<file path="config.mk">
export PLATFORM = asap7
export DESIGN_NAME = fft_bfly_sched_flat
export DESIGN_NICKNAME = d
export VERILOG_FILES = /design/src/rtl/fft_bfly_sched_pkg.sv /design/src/rtl/fft_bfly_sched_if.sv /design/src/rtl/fft_bfly_sched_addr_gen.sv /design/src/rtl/fft_bfly_sched.sv /design/src/flat_wrapper.sv
export SDC_FILE = /design/constraint.sdc
export NUM_CORES = 1
export LEC_CHECK = 0
export BUFFER_PORTS_ARGS = -buffer_cell BUFx2_ASAP7_75t_R
export CAP_MARGIN = 20
export CORE_MARGIN = 1.5
export CORE_UTILIZATION = 30
export CORNER = BC
export CTS_BUF_LIST = BUFx4_ASAP7_75t_R
export CTS_CLUSTER_DIAMETER = 40
export DETAILED_ROUTE_END_ITERATION = 10
export SLEW_MARGIN = 10
export SYNTH_ARGS = -nofsm -noshare
export SYNTH_HDL_FRONTEND = slang
export SYNTH_HIERARCHICAL = 1
export SYNTH_MINIMUM_KEEP_SIZE = 0
export SYNTH_SLANG_ARGS = --single-unit
export TNS_END_PERCENT = 20
</file>
<file path="constraint.sdc">
# times in ps, capacitances in fF
create_clock -name clk -period 160 [get_ports clk]
set_input_delay 32 -clock clk [delete_from_list [all_inputs] [get_ports clk]]
set_output_delay 32 -clock clk [all_outputs]
set_load 2 [all_outputs]
</file>
<file path="src/rtl/fft_bfly_sched_pkg.sv">
// Shared constants and state encoding for the 8-point radix-2 DIT butterfly scheduler.
package fft_bfly_sched_pkg;

  localparam int N     = 8;
  localparam int LOG2N = 3;
  localparam int NBF   = 4;
  localparam int NSTG  = 3;

  typedef logic [1:0] sched_st_t;

  localparam sched_st_t S_IDLE  = 2'd0;
  localparam sched_st_t S_ISSUE = 2'd1;
  localparam sched_st_t S_DRAIN = 2'd2;
  localparam sched_st_t S_DONE  = 2'd3;

endpackage

</file>
<file path="src/rtl/fft_bfly_sched_if.sv">
// Control/issue/writeback bundle between the top-level control, the scheduler and the butterfly path.
interface fft_bfly_sched_if;
  import fft_bfly_sched_pkg::*;

  logic             start;
  logic             en;
  logic             wb_v;
  logic             bf_v;
  logic [LOG2N-1:0] bf_a;
  logic [LOG2N-1:0] bf_b;
  logic [1:0]       tw_idx;
  logic [1:0]       stage;
  logic             busy;
  logic             done;
  logic             err;

  modport master (
    output start, en, wb_v,
    input  bf_v, bf_a, bf_b, tw_idx, stage, busy, done, err
  );

  modport slave (
    input  start, en, wb_v,
    output bf_v, bf_a, bf_b, tw_idx, stage, busy, done, err
  );

endinterface

</file>
<file path="src/rtl/fft_bfly_sched_addr_gen.sv">
// Maps (stage, butterfly index) to the in-place read pair and twiddle exponent of W8^k.
module fft_addr_gen
  import fft_bfly_sched_pkg::*;
(
  input  logic [1:0]       stage,
  input  logic [1:0]       bf_cnt,
  output logic [LOG2N-1:0] bf_a,
  output logic [LOG2N-1:0] bf_b,
  output logic [1:0]       tw_idx
);

  logic [2:0] span;
  logic [2:0] grp;
  logic [2:0] j;
  logic [2:0] tw_full;

  // Group base is grp*2*span; j walks within the group, and twiddles spread as j scaled to N/2.
  always_comb begin
    span    = 3'd1 << stage;
    grp     = {1'b0, bf_cnt} >> stage;
    j       = {1'b0, bf_cnt} & (span - 3'd1);
    bf_a    = (grp << (stage + 2'd1)) + j;
    bf_b    = bf_a + span;
    tw_full = j << (2'd2 - stage);
    tw_idx  = tw_full[1:0];
  end

endmodule

</file>
<file path="src/rtl/fft_bfly_sched.sv">
// Butterfly scheduler: issues 3 stages x 4 butterflies and holds each stage until all writebacks land.
module fft_bfly_sched
  import fft_bfly_sched_pkg::*;
#(
  parameter int LAT = 7
) (
  input  logic             clk,
  input  logic             rst_n,
  fft_bfly_sched_if.slave  bus
);

  if (LAT < 1) begin : g_lat_check
    $error("fft_bfly_sched: LAT must be >= 1");
  end

  sched_st_t        state;
  logic [1:0]       stage;
  logic [1:0]       bf_cnt;
  logic [2:0]       wb_cnt;
  logic             err;

  logic             last_bf;
  logic             last_stage;
  logic             wb_full;
  logic             in_busy;
  logic [LOG2N-1:0] gen_a;
  logic [LOG2N-1:0] gen_b;
  logic [1:0]       gen_tw;

  assign last_bf    = (bf_cnt == 2'(NBF - 1));
  assign last_stage = (stage == 2'(NSTG - 1));
  assign wb_full    = (wb_cnt == 3'(NBF));
  assign in_busy    = (state == S_ISSUE) || (state == S_DRAIN);

  fft_addr_gen u_addr_gen (
    .stage  (stage),
    .bf_cnt (bf_cnt),
    .bf_a   (gen_a),
    .bf_b   (gen_b),
    .tw_idx (gen_tw)
  );

  // Writebacks are counted in ISSUE too, so a short pipeline can return results before the last issue.
  always_ff @(posedge clk) begin
    if (!rst_n) begin
      state  <= S_IDLE;
      stage  <= 2'd0;
      bf_cnt <= 2'd0;
      wb_cnt <= 3'd0;
    end else begin
      case (state)
        S_IDLE: begin
          if (bus.start) begin
            state  <= S_ISSUE;
            stage  <= 2'd0;
            bf_cnt <= 2'd0;
            wb_cnt <= 3'd0;
          end
        end
        S_ISSUE: begin
          if (bus.en) begin
            bf_cnt <= bf_cnt + 2'd1;
            if (last_bf) begin
              state <= S_DRAIN;
            end
          end
          if (bus.wb_v && !wb_full) begin
            wb_cnt <= wb_cnt + 3'd1;
          end
        end
        S_DRAIN: begin
          if (wb_full) begin
            if (last_stage) begin
              state <= S_DONE;
            end else begin
              state  <= S_ISSUE;
              stage  <= stage + 2'd1;
              bf_cnt <= 2'd0;
              wb_cnt <= 3'd0;
            end
          end else if (bus.wb_v) begin
            wb_cnt <= wb_cnt + 3'd1;
          end
        end
        S_DONE: begin
          state <= S_IDLE;
          stage <= 2'd0;
        end
        default: state <= S_IDLE;
      endcase
    end
  end

  // An accepted start clears err; a writeback nobody is waiting for sets it and it sticks.
  always_ff @(posedge clk) begin
    if (!rst_n) begin
      err <= 1'b0;
    end else if ((state == S_IDLE) && bus.start) begin
      err <= 1'b0;
    end else if (bus.wb_v && ((state == S_IDLE) || (state == S_DONE) || wb_full)) begin
      err <= 1'b1;
    end
  end

  assign bus.bf_v   = (state == S_ISSUE) && bus.en;
  assign bus.busy   = in_busy;
  assign bus.done   = (state == S_DONE);
  assign bus.err    = err;
  assign bus.stage  = stage;
  assign bus.bf_a   = in_busy ? gen_a  : '0;
  assign bus.bf_b   = in_busy ? gen_b  : '0;
  assign bus.tw_idx = in_busy ? gen_tw : 2'd0;

endmodule

</file>
<file path="src/flat_wrapper.sv">
// flat-port wrapper written by rule: the top's interface ports become plain ports
module fft_bfly_sched_flat import fft_bfly_sched_pkg::*;
#(
  parameter int LAT = 7
)
  (clk, rst_n, bus_start, bus_en, bus_wb_v, bus_bf_v, bus_bf_a, bus_bf_b, bus_tw_idx, bus_stage, bus_busy, bus_done, bus_err);
  fft_bfly_sched_if bus_i ();
  input  logic clk;
  input  logic rst_n;
  input wire logic [$bits(bus_i.start)-1:0] bus_start;
  input wire logic [$bits(bus_i.en)-1:0] bus_en;
  input wire logic [$bits(bus_i.wb_v)-1:0] bus_wb_v;
  output wire logic [$bits(bus_i.bf_v)-1:0] bus_bf_v;
  output wire logic [$bits(bus_i.bf_a)-1:0] bus_bf_a;
  output wire logic [$bits(bus_i.bf_b)-1:0] bus_bf_b;
  output wire logic [$bits(bus_i.tw_idx)-1:0] bus_tw_idx;
  output wire logic [$bits(bus_i.stage)-1:0] bus_stage;
  output wire logic [$bits(bus_i.busy)-1:0] bus_busy;
  output wire logic [$bits(bus_i.done)-1:0] bus_done;
  output wire logic [$bits(bus_i.err)-1:0] bus_err;
  assign bus_i.start = bus_start;
  assign bus_i.en = bus_en;
  assign bus_i.wb_v = bus_wb_v;
  assign bus_bf_v = bus_i.bf_v;
  assign bus_bf_a = bus_i.bf_a;
  assign bus_bf_b = bus_i.bf_b;
  assign bus_tw_idx = bus_i.tw_idx;
  assign bus_stage = bus_i.stage;
  assign bus_busy = bus_i.busy;
  assign bus_done = bus_i.done;
  assign bus_err = bus_i.err;
  fft_bfly_sched #(.LAT(LAT)) u_core (.clk(clk), .rst_n(rst_n), .bus(bus_i));
endmodule
</file>
After elaboration in Yosys (flattened, before gate mapping)
Cells that the tools add are included.
{ "totals": {"mem_bits_rw": 0, "romBits": 0, "out_inout_bits": 14, "memories": 0, "ff_bits": 10, "elab_cells": 71, "latch_bits": 0, "in_bits": 5} }
{ "classes": {"n_mul": 0, "magnitude_cmp": 0, "addsub": 7, "div_mod_pow": 0, "n_reduce_logical": 16, "n_eq_ne": 14, "shift": 4, "bitwise": 2, "n_mux": 23} }
{ "ops": {"columns": ["cell", "n"], "rows": [
  ["$mux 2", 12],
  ["$mux 3", 7],
  ["$pmux 2 s3", 2],
  ["$reduce_and 5->1", 2],
  ["$pmux 3 s3", 1],
  ["$eq 2x2->1 const B", 4],
  ["$pmux 2 s4", 1],
  ["$reduce_and 4->1", 2],
  ["$add 3x3->3", 2],
  ["$ne 2x1->1 const B", 3],
  ["$ne 2x2->1 const B", 3],
  ["$reduce_bool 3->1", 2],
  ["$add 2x1->2 const B", 2],
  ["$logic_and 1x1->1", 4],
  ["$add 3x1->3 const B", 1],
  ["$and 2x3->3", 1],
  ["$eq 3x3->1 const B", 1],
  ["$logic_or 1x1->1", 3],
  ["$ne 3x2->1 const B", 1],
  ["$ne 3x3->1 const B", 1],
  ["$shl 1x2->3 const A", 1],
  ["$shl 3x2->2", 1],
  ["$shl 3x2->3", 1],
  ["$shr 2x2->3", 1],
  ["7 further kinds", 7]
]} }

Depth between registers and ports, before layout
Gate-level depths: netlist (run 1).
{ "depth": {"depth_word": 6, "mapped_depth": 5, "ltp_nobuf": 5} }

Cells and area by module
Netlist (run 1), hierarchy kept.
{ "modules_own_cells": {"columns": ["module", "instances", "cells_each", "seq_area_each_um2", "area_each_um2"], "rows": [
  ["fft_bfly_sched", 1, 94, 2.916, 11.445],
  ["fft_addr_gen", 1, 14, 0.000, 1.458]
]} }

Worst setup path before layout (run 1)
OpenSTA, ideal clock, no wires.
{ "synth_path": {"path_type": "reg2reg", "start": "reg u_core.state[1]", "end": "reg u_core.wb_cnt[0]", "path_slack_ps": -4.8, "path_stages_with_launch": 6, "required_time_ps": 145.0, "period_less_slack_ps": 164.8, "path_buffers": 0, "t_arrival_ps": 149.8, "setup_time_ps": 15.0, "cell_sequence": "DFFHQNx1 > INVx3 > AND4x2 > OA22x2 > OA31x2 > OA21x2"} }
{ "synth_between": {"elab_chain_len": 3, "elab_cells_between_ends": 10, "cone_classes": "6 x eq/ne; 1 x mux; 3 x reduce/logical"} }
{ "synth_lines": {"columns": ["item", "line_no", "source"], "rows": [
  ["from (decl)", "fft_bfly_sched.sv:16", "sched_st_t state;"],
  ["from (signal assigned)", "fft_bfly_sched.sv:46", "state <= S_IDLE;"],
  ["from (signal assigned)", "fft_bfly_sched.sv:54", "state <= S_ISSUE;"],
  ["from (signal assigned)", "fft_bfly_sched.sv:64", "state <= S_DRAIN;"],
  ["$eq 2x2->1, or another cell as far along", "fft_bfly_sched.sv:51", "case (state)"],
  ["$ne 3x3->1 (no line), or another cell as far along", null, null],
  ["$reduce_and 5->1 (no line)", null, null],
  ["to (signal assigned)", "fft_bfly_sched.sv:68", "wb_cnt <= wb_cnt + 3'd1;"],
  ["to (signal assigned)", "fft_bfly_sched.sv:82", "wb_cnt <= wb_cnt + 3'd1;"],
  ["to (decl)", "fft_bfly_sched.sv:19", "logic [2:0] wb_cnt;"]
]} }
Several ways; a longest one is shown, not always the timed one.
A chain may end at the register's enable or synchronous reset.

Final worst setup path (run 1)
{ "layout_path": {"start": "reg u_core.stage[0], in the netlist u_core/bus.stage[0]", "end": "out bus_tw_idx[1]"} }
{ "layout_between": {"elab_chain_len": 5, "elab_cells_between_ends": 6, "cone_classes": "2 x add/sub; 2 x shift; 1 x mux; 1 x bitwise"} }
{ "layout_lines": {"columns": ["item", "line_no", "source"], "rows": [
  ["from (decl)", "fft_bfly_sched.sv:17", "logic [1:0] stage;"],
  ["from (signal assigned)", "fft_bfly_sched.sv:77", "stage <= stage + 2'd1;"],
  ["$shl 1x2->3", "fft_bfly_sched_addr_gen.sv:19", "span = 3'd1 << stage;"],
  ["$sub 3x1->3", "fft_bfly_sched_addr_gen.sv:21", "j = {1'b0, bf_cnt} & (span - 3'd1);"],
  ["$and 2x3->3", "fft_bfly_sched_addr_gen.sv:21", null],
  ["$shl 3x2->2 *", "fft_bfly_sched_addr_gen.sv:24", "tw_full = j << (2'd2 - stage);"],
  ["via u_core.gen_tw[1]", "fft_bfly_sched.sv:28", "logic [1:0] gen_tw;"],
  ["$mux 2 *", "fft_bfly_sched.sv:112", "assign bus.tw_idx = in_busy ? gen_tw : 2'd0;"],
  ["to (decl)", "flat_wrapper.sv:16", "output wire logic [$bits(bus_i.tw_idx)-1:0] bus_tw_idx;"]
]} }
The timed path passes the listed nets; every way through them passes the cells marked *.

==> run_results.csv, run 1 <==
group,metric,value,unit
drt,drtAntennaViolNets,0,
drt,wl_per_cell,1.52,µm
clock_tree,cts_tree,"built",
critical_path,cp_max_fo,5,
floorplanning,rows,23,
timing,tns,-328,ps
placed_design,io_buffers,18,
timing,setup_viol,18,
clock_tree,cts_buffers,3,
placed_design,dpl_cell_area,17.1,µm²
min_path,whs_path_depth,2,
outcome,status,"finished, violations left",
critical_path,arrival,157,ps
clock_tree,clockBufferDepth,2,
clock_tree,clock_sinks,10,
timing,max_freq,5290,MHz
global_routing,grt_pass1_wl,526,µm
critical_path,reg2reg_to,"u_core/wb_cnt[0]",
clock_tree,htree_num_levels,1,
yosys,syn_area_per_cell,0.119,µm²
critical_path,r2r_start,"u_core/state[1]",
global_routing,first_global_vias,1114,
min_path,holdCritPathClass,"in2reg",
critical_path,criticalPathCategory,"reg2out",
floorplanning,fp.dieH,9.56,µm
yosys,seq_area_frac_synth,22.6,%
yosys,synthArstFlopShare,0,%
timing,hold_viol,0,
layout,final_nets,164,
yosys,synth_cell_types,36,
drt,wirelength,308,µm
yosys,synth.top_cell.area_share,22.6,%
min_path,holdPathEnd,"u_core/wb_cnt[0]",
critical_path,r2r_slack,-13,ps
yosys,yosysTopAreaCell,"DFFHQNx1",
placed_design,globalplace.congestion,0.471,
clock_tree,cts-root-buf,"BUFx4",
timing,slew_viol_final,0,
clock_tree,clk_latency,36,ps
floorplanning,fp.dieArea,91.4,µm²
placed_design,hpwl,234,µm
floorplanning,ios,19,
yosys,ys_ff_latch,10,
outcome,violations,"negative setup slack",
critical_path,worstSetupStartpointType,"flop",
timing,finalWorstSetupSlack,-29.2,ps
critical_path,worst_setup_path_end_kind,"output pin",
layout,final_area,19.0,µm²
power_and_ir_drop,power.density,20500,nW/µm²
drt,vias_per_cell,5.72,
yosys,synthTopCellsByArea,"DFFHQNx1 23%, AND2x2 8.8%, OA21x2 5.5%",
layout,area_delta_synth_final,47.5,%
yosys,yosysWarnings,34,
min_path,hp-start,"rst_n",
drt,remaining_drc_errors,0,
layout,n_antenna_cell,0,
flow_run,drv_cap,0,
critical_path,r2r_cells,6,
timing,min_period,189,ps
floorplanning,initial_core_util,31.8,%
timing,finalClockSkew,1.34,ps
floorplanning,die_x,9.56,µm
layout,drive_gt1_share,66.9,%
drt,drt-initial-drc-count,37,
drt,num_vias,1162,
timing,tightestPinTransition,47.4,ps
power_and_ir_drop,power_leakage,14.2,nW
global_routing,grtUsageTotal,4.52,%
timing,rsz0062_at_grt,"yes",
timing,fin_crit_sh,118,%
yosys,synth_most_common_cell,"AND2x2",
global_routing,overflow,0,
drt,detail_route.first_pass.iterations,2,
yosys,syn_nets,113,
critical_path,worstPathRequired,128,ps
yosys,syn_area,12.9,µm²
global_routing,grt_start_max_net_pins,9,
floorplanning,core,40.6,µm²
timing,slew_headroom,85.2,%
clock_tree,cts_hold_buf,0,
clock_tree,clk_pin_slew_worst_paths,12,ps
yosys,ys_top_cells_by_count,"13 x AND2x2, 10 x DFFHQNx1, 10 x INVx1",
yosys,synth_cells,108,
power_and_ir_drop,ir_drop,4950,µV
yosys,synth_ff_type,"DFFHQNx1",
[cells in the final DEF, fill, tap and decap left out, drive strengths merged, types with 2 or more instances in the layout]
cell	instances
DFFHQN	10
INV	14
AOI221	2
OR3	4
XOR2	2
AOI21	2
AND2	15
NAND2	4
OR2	4
OA211	2
OA21	7
OAI21	2
AO21	8
AND3	8
BUF	52
AO22	4
NOR2	5
OA31	2
AND4	3
[flip-flops by register name (all words and copies together) (netlist names)]
name,cells
u_core/wb_cnt,3
u_core/bf_cnt,2
u_core/bus.stage,2
u_core/state,2
u_core/bus.err,1
[how the worst max path moves through the flow]
stage                                   to  slack (ps)           startpoint
final                        bus_tw_idx[1]         -29  u_core/bus.stage[0]
after global routing         bus_tw_idx[1]         -34  u_core/bus.stage[0]
after global placement    u_core/wb_cnt[0]          -4      u_core/state[1]
after detailed placement  u_core/wb_cnt[0]          -6      u_core/state[1]
after CTS                      bus_bf_b[2]         -30  u_core/bus.stage[1]
after floorplan           u_core/wb_cnt[0]          -2      u_core/state[1]
[final cells by class]
type	count	area, µm²
well taps	46	1.34
repair buffers	49	4.43
fillers	222	21.5
multi-input cells	81	9.27
clock buffers	3	0.306
flip-flops and latches	10	2.95
inverters	14	0.729
[worst max-delay path, stage by stage (launching register included)]
cell and delay (ps):
DFFHQNx1 41, INVx2 14, INVx1 15, AO22x2 22, AND2x2 14, BUFx2 15
[repair_timing]
action	4_1_cts	5_1_grt
gates cloned	1	0
resized for setup	18	3
pin swaps	7	3
setup buffers	7	2
setup endpoints to repair	13	21
[per-stage QoR]
stage	util, %	power [mW]	setup slack (ps)	hold slack, ps	std cells
CTS	46.4	0.387	-30.2	17.9	201
detailed placement	42.1	0.285	-6.08	41.3	190
global route	46.9	0.402	-33.8	18.7	203
finish	46.9	0.390	-29.2	17.0	203
global placement	42.1	0.284	-4.34	40.5	190
floorplan	-	0.240	-2.33	32.2	108
[layer usage]
metal / routed length (µm) / global-route usage, % / vias to the layer above
M1: - / - / 479
M2: 134 / 10.5 / 630
M3: 143 / 8.68 / 46
M4: 23 / 1.32 / 7
M5: 8 / 1.42 / 0
M6: 0 / 0 / 0
M7: 0 / 0 / -
[where the power goes]
group	internal (mW)	switching, mW
logic	0.105	0.0888
clock network	0.0448	0.0344
registers	0.107	0.00969
total	0.257	0.133
[kinds of logic after synthesis]
logic type | share of synthesized area [%]
AND/OR/NAND/NOR | 33.7
AO/OA/AOI/OAI | 33.8
buffers and inverters | 8.70
flip-flops | 22.6
XOR/XNOR | 1.24
No activity file was read; power rests on OpenSTA's default activity.
==> inputs of run 2 (changes only) <==
--- a/config.mk
+++ b/config.mk
@@ -13,6 +13,7 @@
 export CTS_BUF_LIST = BUFx4_ASAP7_75t_R
 export CTS_CLUSTER_DIAMETER = 40
 export DETAILED_ROUTE_END_ITERATION = 10
+export PLACE_DENSITY_LB_ADDON = 0.05
 export SLEW_MARGIN = 10
 export SYNTH_ARGS = -nofsm -noshare
 export SYNTH_HDL_FRONTEND = slang
==> run 2 against run 1 <==
Effect of this change:
- the run still ends with negative setup slack unresolved
- clock skew increased by 0.17 ps
- register-to-register slack got worse by 11 ps
- final cell count increased by 0.49%
- core utilization increased by 1.1 points
- critical endpoint is now bus_bf_b[2]
- largest cell class unchanged
- largest power group unchanged
==> run_results.csv, run 2 (synthesized netlist as in run 1, its figures left out) <==
group,metric,value,unit
outcome,status,"finished, violations left",
outcome,violations,"negative setup slack",
critical_path,arrival,158,ps
floorplanning,ios,19,
critical_path,path_cells,"INVx3, BUFx6f, NAND2x2, OA21x2, AND2x2, BUFx3",
floorplanning,fp.dieArea,91.4,µm²
timing,min_period,190,ps
power_and_ir_drop,power.density,21500,nW/µm²
power_and_ir_drop,p_int,0.280,mW
layout,final_cell_mix,"32 x BUFx3, 13 x AND2x2",
critical_path,critPathMaxStageDelay,45,ps
drt,drt-initial-drc-count,36,
layout,fin_util,48.0,%
floorplanning,core,40.6,µm²
critical_path,cp_max_fo,5,
layout,n_antenna_cell,0,
layout,largest-register,"u_core/wb_cnt",
drt,wl_m4,18,µm
timing,rsz0062_at_grt,"yes",
critical_path,criticalPathCategory,"reg2out",
layout,fill_cells,251,
layout,drive_gt1_share,68.4,%
critical_path,reg2reg_to,"u_core/wb_cnt[0]",
clock_tree,cts_tree,"built",
global_routing,first_global_vias,1092,
critical_path,r2r_start,"u_core/state[1]",
layout,fin_cells,204,
timing,setup_viol,20,
timing,tightestPinTransition,46.1,ps
floorplanning,die_x,9.56,µm
placed_design,dpl_cell_area,17.1,µm²
timing,slew_viol_final,0,
drt,wirelength,319,µm
timing,max_freq,5250,MHz
critical_path,r2r_slack,-23,ps
placed_design,hpwl,238,µm
layout,area_delta_synth_final,51.0,%
global_routing,grtUsageTotal,4.52,%
placed_design,place_inst,190,
global_routing,grt_pass1_wl,512,µm
clock_tree,clk_latency,36,ps
drt,m2Wirelength,136,µm
critical_path,crit_start,"u_core/bus.stage[1]",
timing,finalClockSkew,1.51,ps
timing,slew_headroom,85.6,%
clock_tree,htree_num_levels,1,
critical_path,worstSetupStartpointType,"flop",
layout,largest_register_ffs,3,
placed_design,io_buffers,18,
global_routing,overflow,0,
layout,final_nets,164,
drt,detail_route.first_pass.iterations,3,
critical_path,critPathCapture,"bus_bf_b[2]",
layout,layout_commonest_cell,"BUFx3",
clock_tree,cts-root-buf,"BUFx4",
drt,wl_per_cell,1.56,µm
power_and_ir_drop,seq_power_share,27.7,%
drt,remaining_drc_errors,0,
drt,vias_per_cell,5.57,
flow_run,drv_cap,0,
clock_tree,clockBufferDepth,2,
critical_path,r2r_cells,7,
power_and_ir_drop,clock_power_share,22.9,%
floorplanning,rows,23,
global_routing,grt_start_max_net_pins,12,
drt,drtAntennaViolNets,0,
clock_tree,cts_buffers,3,
timing,hold_viol,0,
layout,final_area,19.5,µm²
power_and_ir_drop,ir_drop,5330,µV
power_and_ir_drop,power_switching,0.138,mW
drt,num_vias,1136,
timing,fin_crit_sh,119,%
power_and_ir_drop,swShare,33.1,%
drt,m3_length,156,µm
clock_tree,clock_sinks,10,
critical_path,worst_setup_path_end_kind,"output pin",
clock_tree,clk_pin_slew_worst_paths,12,ps
critical_path,worstPathRequired,128,ps
power_and_ir_drop,power,0.418,mW
clock_tree,cts_hold_buf,0,
power_and_ir_drop,power_leakage,14.9,nW
timing,finalWorstSetupSlack,-30.3,ps
placed_design,globalplace.congestion,0.461,
critical_path,slowest_stage,"DFFHQNx1",
power_and_ir_drop,comb_power_share,49.4,%
floorplanning,initial_core_util,31.8,%
floorplanning,fp.dieH,9.56,µm
min_path,holdCritPathClass,"in2reg",
[run 2: cell types whose count changed in the layout (fill, tap and decap cells not counted), sizes merged]
cell / delta
BUF: +1
[run 2: worst max-delay path: cells and delay by family (launching register included)]
kind            cells  cell delay (ps)
compound gates      1               16
buf+inv             3               41
flops               1               45
simple gates        2               20
[run 2: cell type report]
type	instances	area [µm²]	area share, %
Sequential cell	10	2.95	15.1
Inverter	14	0.729	3.74
Timing Repair Buffer	49	4.67	24.0
Clock buffer	4	0.408	2.10
Multi-Input combinational cell	81	9.39	48.2
Tap cell	46	1.34	6.89
[run 2: layer usage]
metal  part of all wire, %  vias to the layer above  global-route usage, %
M1                       -                      480                      -
M2                      43                      603                   9.73
M3                      49                       37                   9.10
M4                     5.6                       16                   1.92
M5                     2.5                        0                   1.13
M6                       0                        0                      0
M7                       0                        -                      0
[run 2: timing repair]
item | in CTS | in global routing
pin swaps | 14 | 3
endpoints found under the setup margin | 19 | 21
resized for setup | 27 | 2
cloned | 1 | 0
setup buffers | 6 | 3
[run 2: worst min path at each step]
stage | startpoint | end | slack, ps | depth (start not counted)
2_1_floorplan | rst_n | u_core/bf_cnt[1] | 32 | 1
3_3_place_gp | u_core/bus.err | u_core/bus.err | 40 | 1
3_5_place_dp | u_core/bus.err | u_core/bus.err | 40 | 1
4_1_cts | rst_n | u_core/bus.stage[0] | 17 | 2
5_1_grt | rst_n | u_core/bus.stage[0] | 18 | 2
6_report | rst_n | u_core/bus.stage[0] | 18 | 2
[run 2: per-stage QoR]
stage,hold WS (ps),setup WS [ps],setup TNS [ps]
after floorplan,32.2,-2.33,-2.57
after global placement,40.3,-6.66,-57.7
after detailed placement,40.1,-7.41,-69.1
after CTS,17.3,-31.3,-420
after global routing,17.7,-35.1,-480
final,17.7,-30.3,-407
[run 2: power groups by stage]
stage	logic [mW]	registers (mW)	clock network (mW)
floorplan	0.119	0.121	0
global placement	0.170	0.120	0
detailed placement	0.170	0.120	0
CTS	0.203	0.116	0.0970
global route	0.216	0.116	0.0999
finish	0.207	0.116	0.0955
==> inputs of run 3 (changes only) <==
==> constraint.sdc (replaced) <==
# times in ps, capacitances in fF
create_clock -name clk -period 230 [get_ports clk]
set_input_delay 46 -clock clk [delete_from_list [all_inputs] [get_ports clk]]
set_output_delay 46 -clock clk [all_outputs]
set_load 2 [all_outputs]
==> run 3 against run 2 <==
Effect of this change:
- the flow now finishes without violations
- clock-buffer cell count down 1
- final cell count down 15%
- global-route usage down 0.56 points
- via count down 11%
- die area unchanged
- register-to-register slack better by 77 ps
- largest power group unchanged
- highest routed layer unchanged
==> run_results.csv, run 3 (synthesized netlist as in run 1, its figures left out) <==
group,metric,value,unit
outcome,status,"completed",
timing,min_period,223,ps
floorplanning,fp.dieArea,91.4,µm²
clock_tree,cts_tree,"built",
placed_design,place_ws,40.1,ps
global_routing,grt_pass1_wl,444,µm
global_routing,gr-usage-m3,7.95,%
timing,finalWorstSetupSlack,7.38,ps
critical_path,r2r_cells,6,
drt,wl_per_cell,1.64,µm
min_path,whs_path_depth,2,
layout,largest_register_ffs,3,
drt,num_vias,1008,
critical_path,criticalPathCategory,"reg2out",
global_routing,grtUsagem4,1.41,%
power_and_ir_drop,power,0.233,mW
timing,slew_viol_final,0,
power_and_ir_drop,power.density,14900,nW/µm²
min_path,holdCritPathClass,"in2reg",
clock_tree,cts_hold_buf,0,
clock_tree,clk_latency,35,ps
critical_path,reg2reg_to,"u_core/wb_cnt[2]",
layout,area_delta_synth_final,21.1,%
clock_tree,cts_resized,0,
critical_path,r2r_slack,53,ps
global_routing,first_global_vias,950,
drt,drt-initial-drc-count,31,
power_and_ir_drop,power_leakage,10.1,nW
drt,vias_per_cell,5.83,
clock_tree,postCtsSetupBuffers,0,
clock_tree,clockBufferDepth,2,
layout,final_nets,134,
drt,drtAntennaViolNets,0,
drt,detail_route.first_pass.iterations,3,
placed_design,io_buffers,18,
clock_tree,cts_buffers,3,
clock_tree,clk_pin_slew_worst_paths,11,ps
timing,tightestPinTransition,56.7,ps
layout,layout_commonest_cell,"BUFx2",
floorplanning,die_x,9.56,µm
global_routing,grt_start_max_net_pins,15,
layout,n_antenna_cell,0,
critical_path,cp_max_fo,8,
flow_run,drv_cap,0,
timing,hold_viol,0,
critical_path,arrival,177,ps
power_and_ir_drop,ir_drop,3370,µV
timing,fin_crit_sh,96.8,%
floorplanning,core,40.6,µm²
timing,setup_viol,0,
global_routing,globalRoute.busiestLayer,"M2",
clock_tree,htree_num_levels,1,
floorplanning,ios,19,
global_routing,overflow,0,
placed_design,hpwl,223,µm
floorplanning,fp.dieH,9.56,µm
layout,final_cell_mix,"18 x BUFx2, 13 x AND2x2, 9 x INVx1, 9 x DFFHQNx1",
placed_design,globalplace.congestion,0.469,
layout,fin_cells,173,
clock_tree,cts-root-buf,"BUFx4",
critical_path,r2r_start,"u_core/state[0]",
placed_design,place_inst,170,
critical_path,worst_setup_path_end_kind,"output pin",
min_path,hp-start,"rst_n",
drt,wirelength,284,µm
timing,max_freq,4490,MHz
timing,slew_headroom,82.3,%
floorplanning,initial_core_util,31.8,%
layout,drive_gt1_share,55.9,%
min_path,holdPathEnd,"u_core/wb_cnt[0]",
drt,remaining_drc_errors,0,
timing,tns,0,ps
layout,largest-register,"u_core/wb_cnt",
timing,rsz0062_at_grt,"no",
global_routing,gr-usage-m2,8.61,%
floorplanning,rows,23,
critical_path,worstSetupStartpointType,"flop",
critical_path,worstPathRequired,184,ps
timing,finalClockSkew,1.06,ps
clock_tree,clock_sinks,10,
global_routing,grtUsageTotal,3.96,%
## run 3: cell type report
class	instances	area [µm²]
inverter	14	0.700
tap	46	1.34
sequential	10	2.93
fill	233	24.9
timing repair buffer	20	1.49
multi-input combinational	80	8.86
clock buffer	3	0.306
## run 3: per-stage QoR
stage	area, µm²	hold slack [ps]	utilization, %
3_5_place_dp	15.3	40.5	37.7
2_1_floorplan	12.9	39.1	-
6_report	15.6	32.8	38.5
4_1_cts	15.6	32.4	38.4
3_3_place_gp	15.3	40.3	37.7
5_1_grt	15.6	33.5	38.5
## run 3: power breakdown
part | switching, mW | internal [mW]
sequential | 0.00768 | 0.0742
clock | 0.0233 | 0.0312
combinational | 0.0516 | 0.0452
## run 3: routing by layer
| layer | share of wire [%] | wire length, µm | up-vias |
|---|---|---|---|
| M1 | - | - | 419 |
| M2 | 42 | 119 | 538 |
| M3 | 49 | 140 | 36 |
| M4 | 5.6 | 16 | 15 |
| M5 | 2.5 | 7 | 0 |
| M6 | 0 | 0 | 0 |
| M7 | 0 | 0 | - |
## run 3: worst max path at each step
stage | startpoint | end | slack, ps | depth (start not counted)
final | u_core/bf_cnt[0] | bus_tw_idx[1] | 7 | 5
after global routing | u_core/bf_cnt[0] | bus_tw_idx[1] | 3 | 5
after CTS | u_core/bus.stage[0] | bus_tw_idx[1] | 0.9 | 5
after detailed placement | u_core/bus.stage[0] | bus_tw_idx[1] | 40 | 5
after global placement | u_core/bus.stage[0] | bus_tw_idx[1] | 40 | 5
after floorplan | u_core/state[0] | bus_bf_a[0] | 53 | 3
## run 3: worst max-delay path, stage by stage (launching register included)
cell	delay [ps]
DFFHQNx1	44
INVx1	25
AND2x2	24
AO22x2	18
AND2x2	14
BUFx2	15
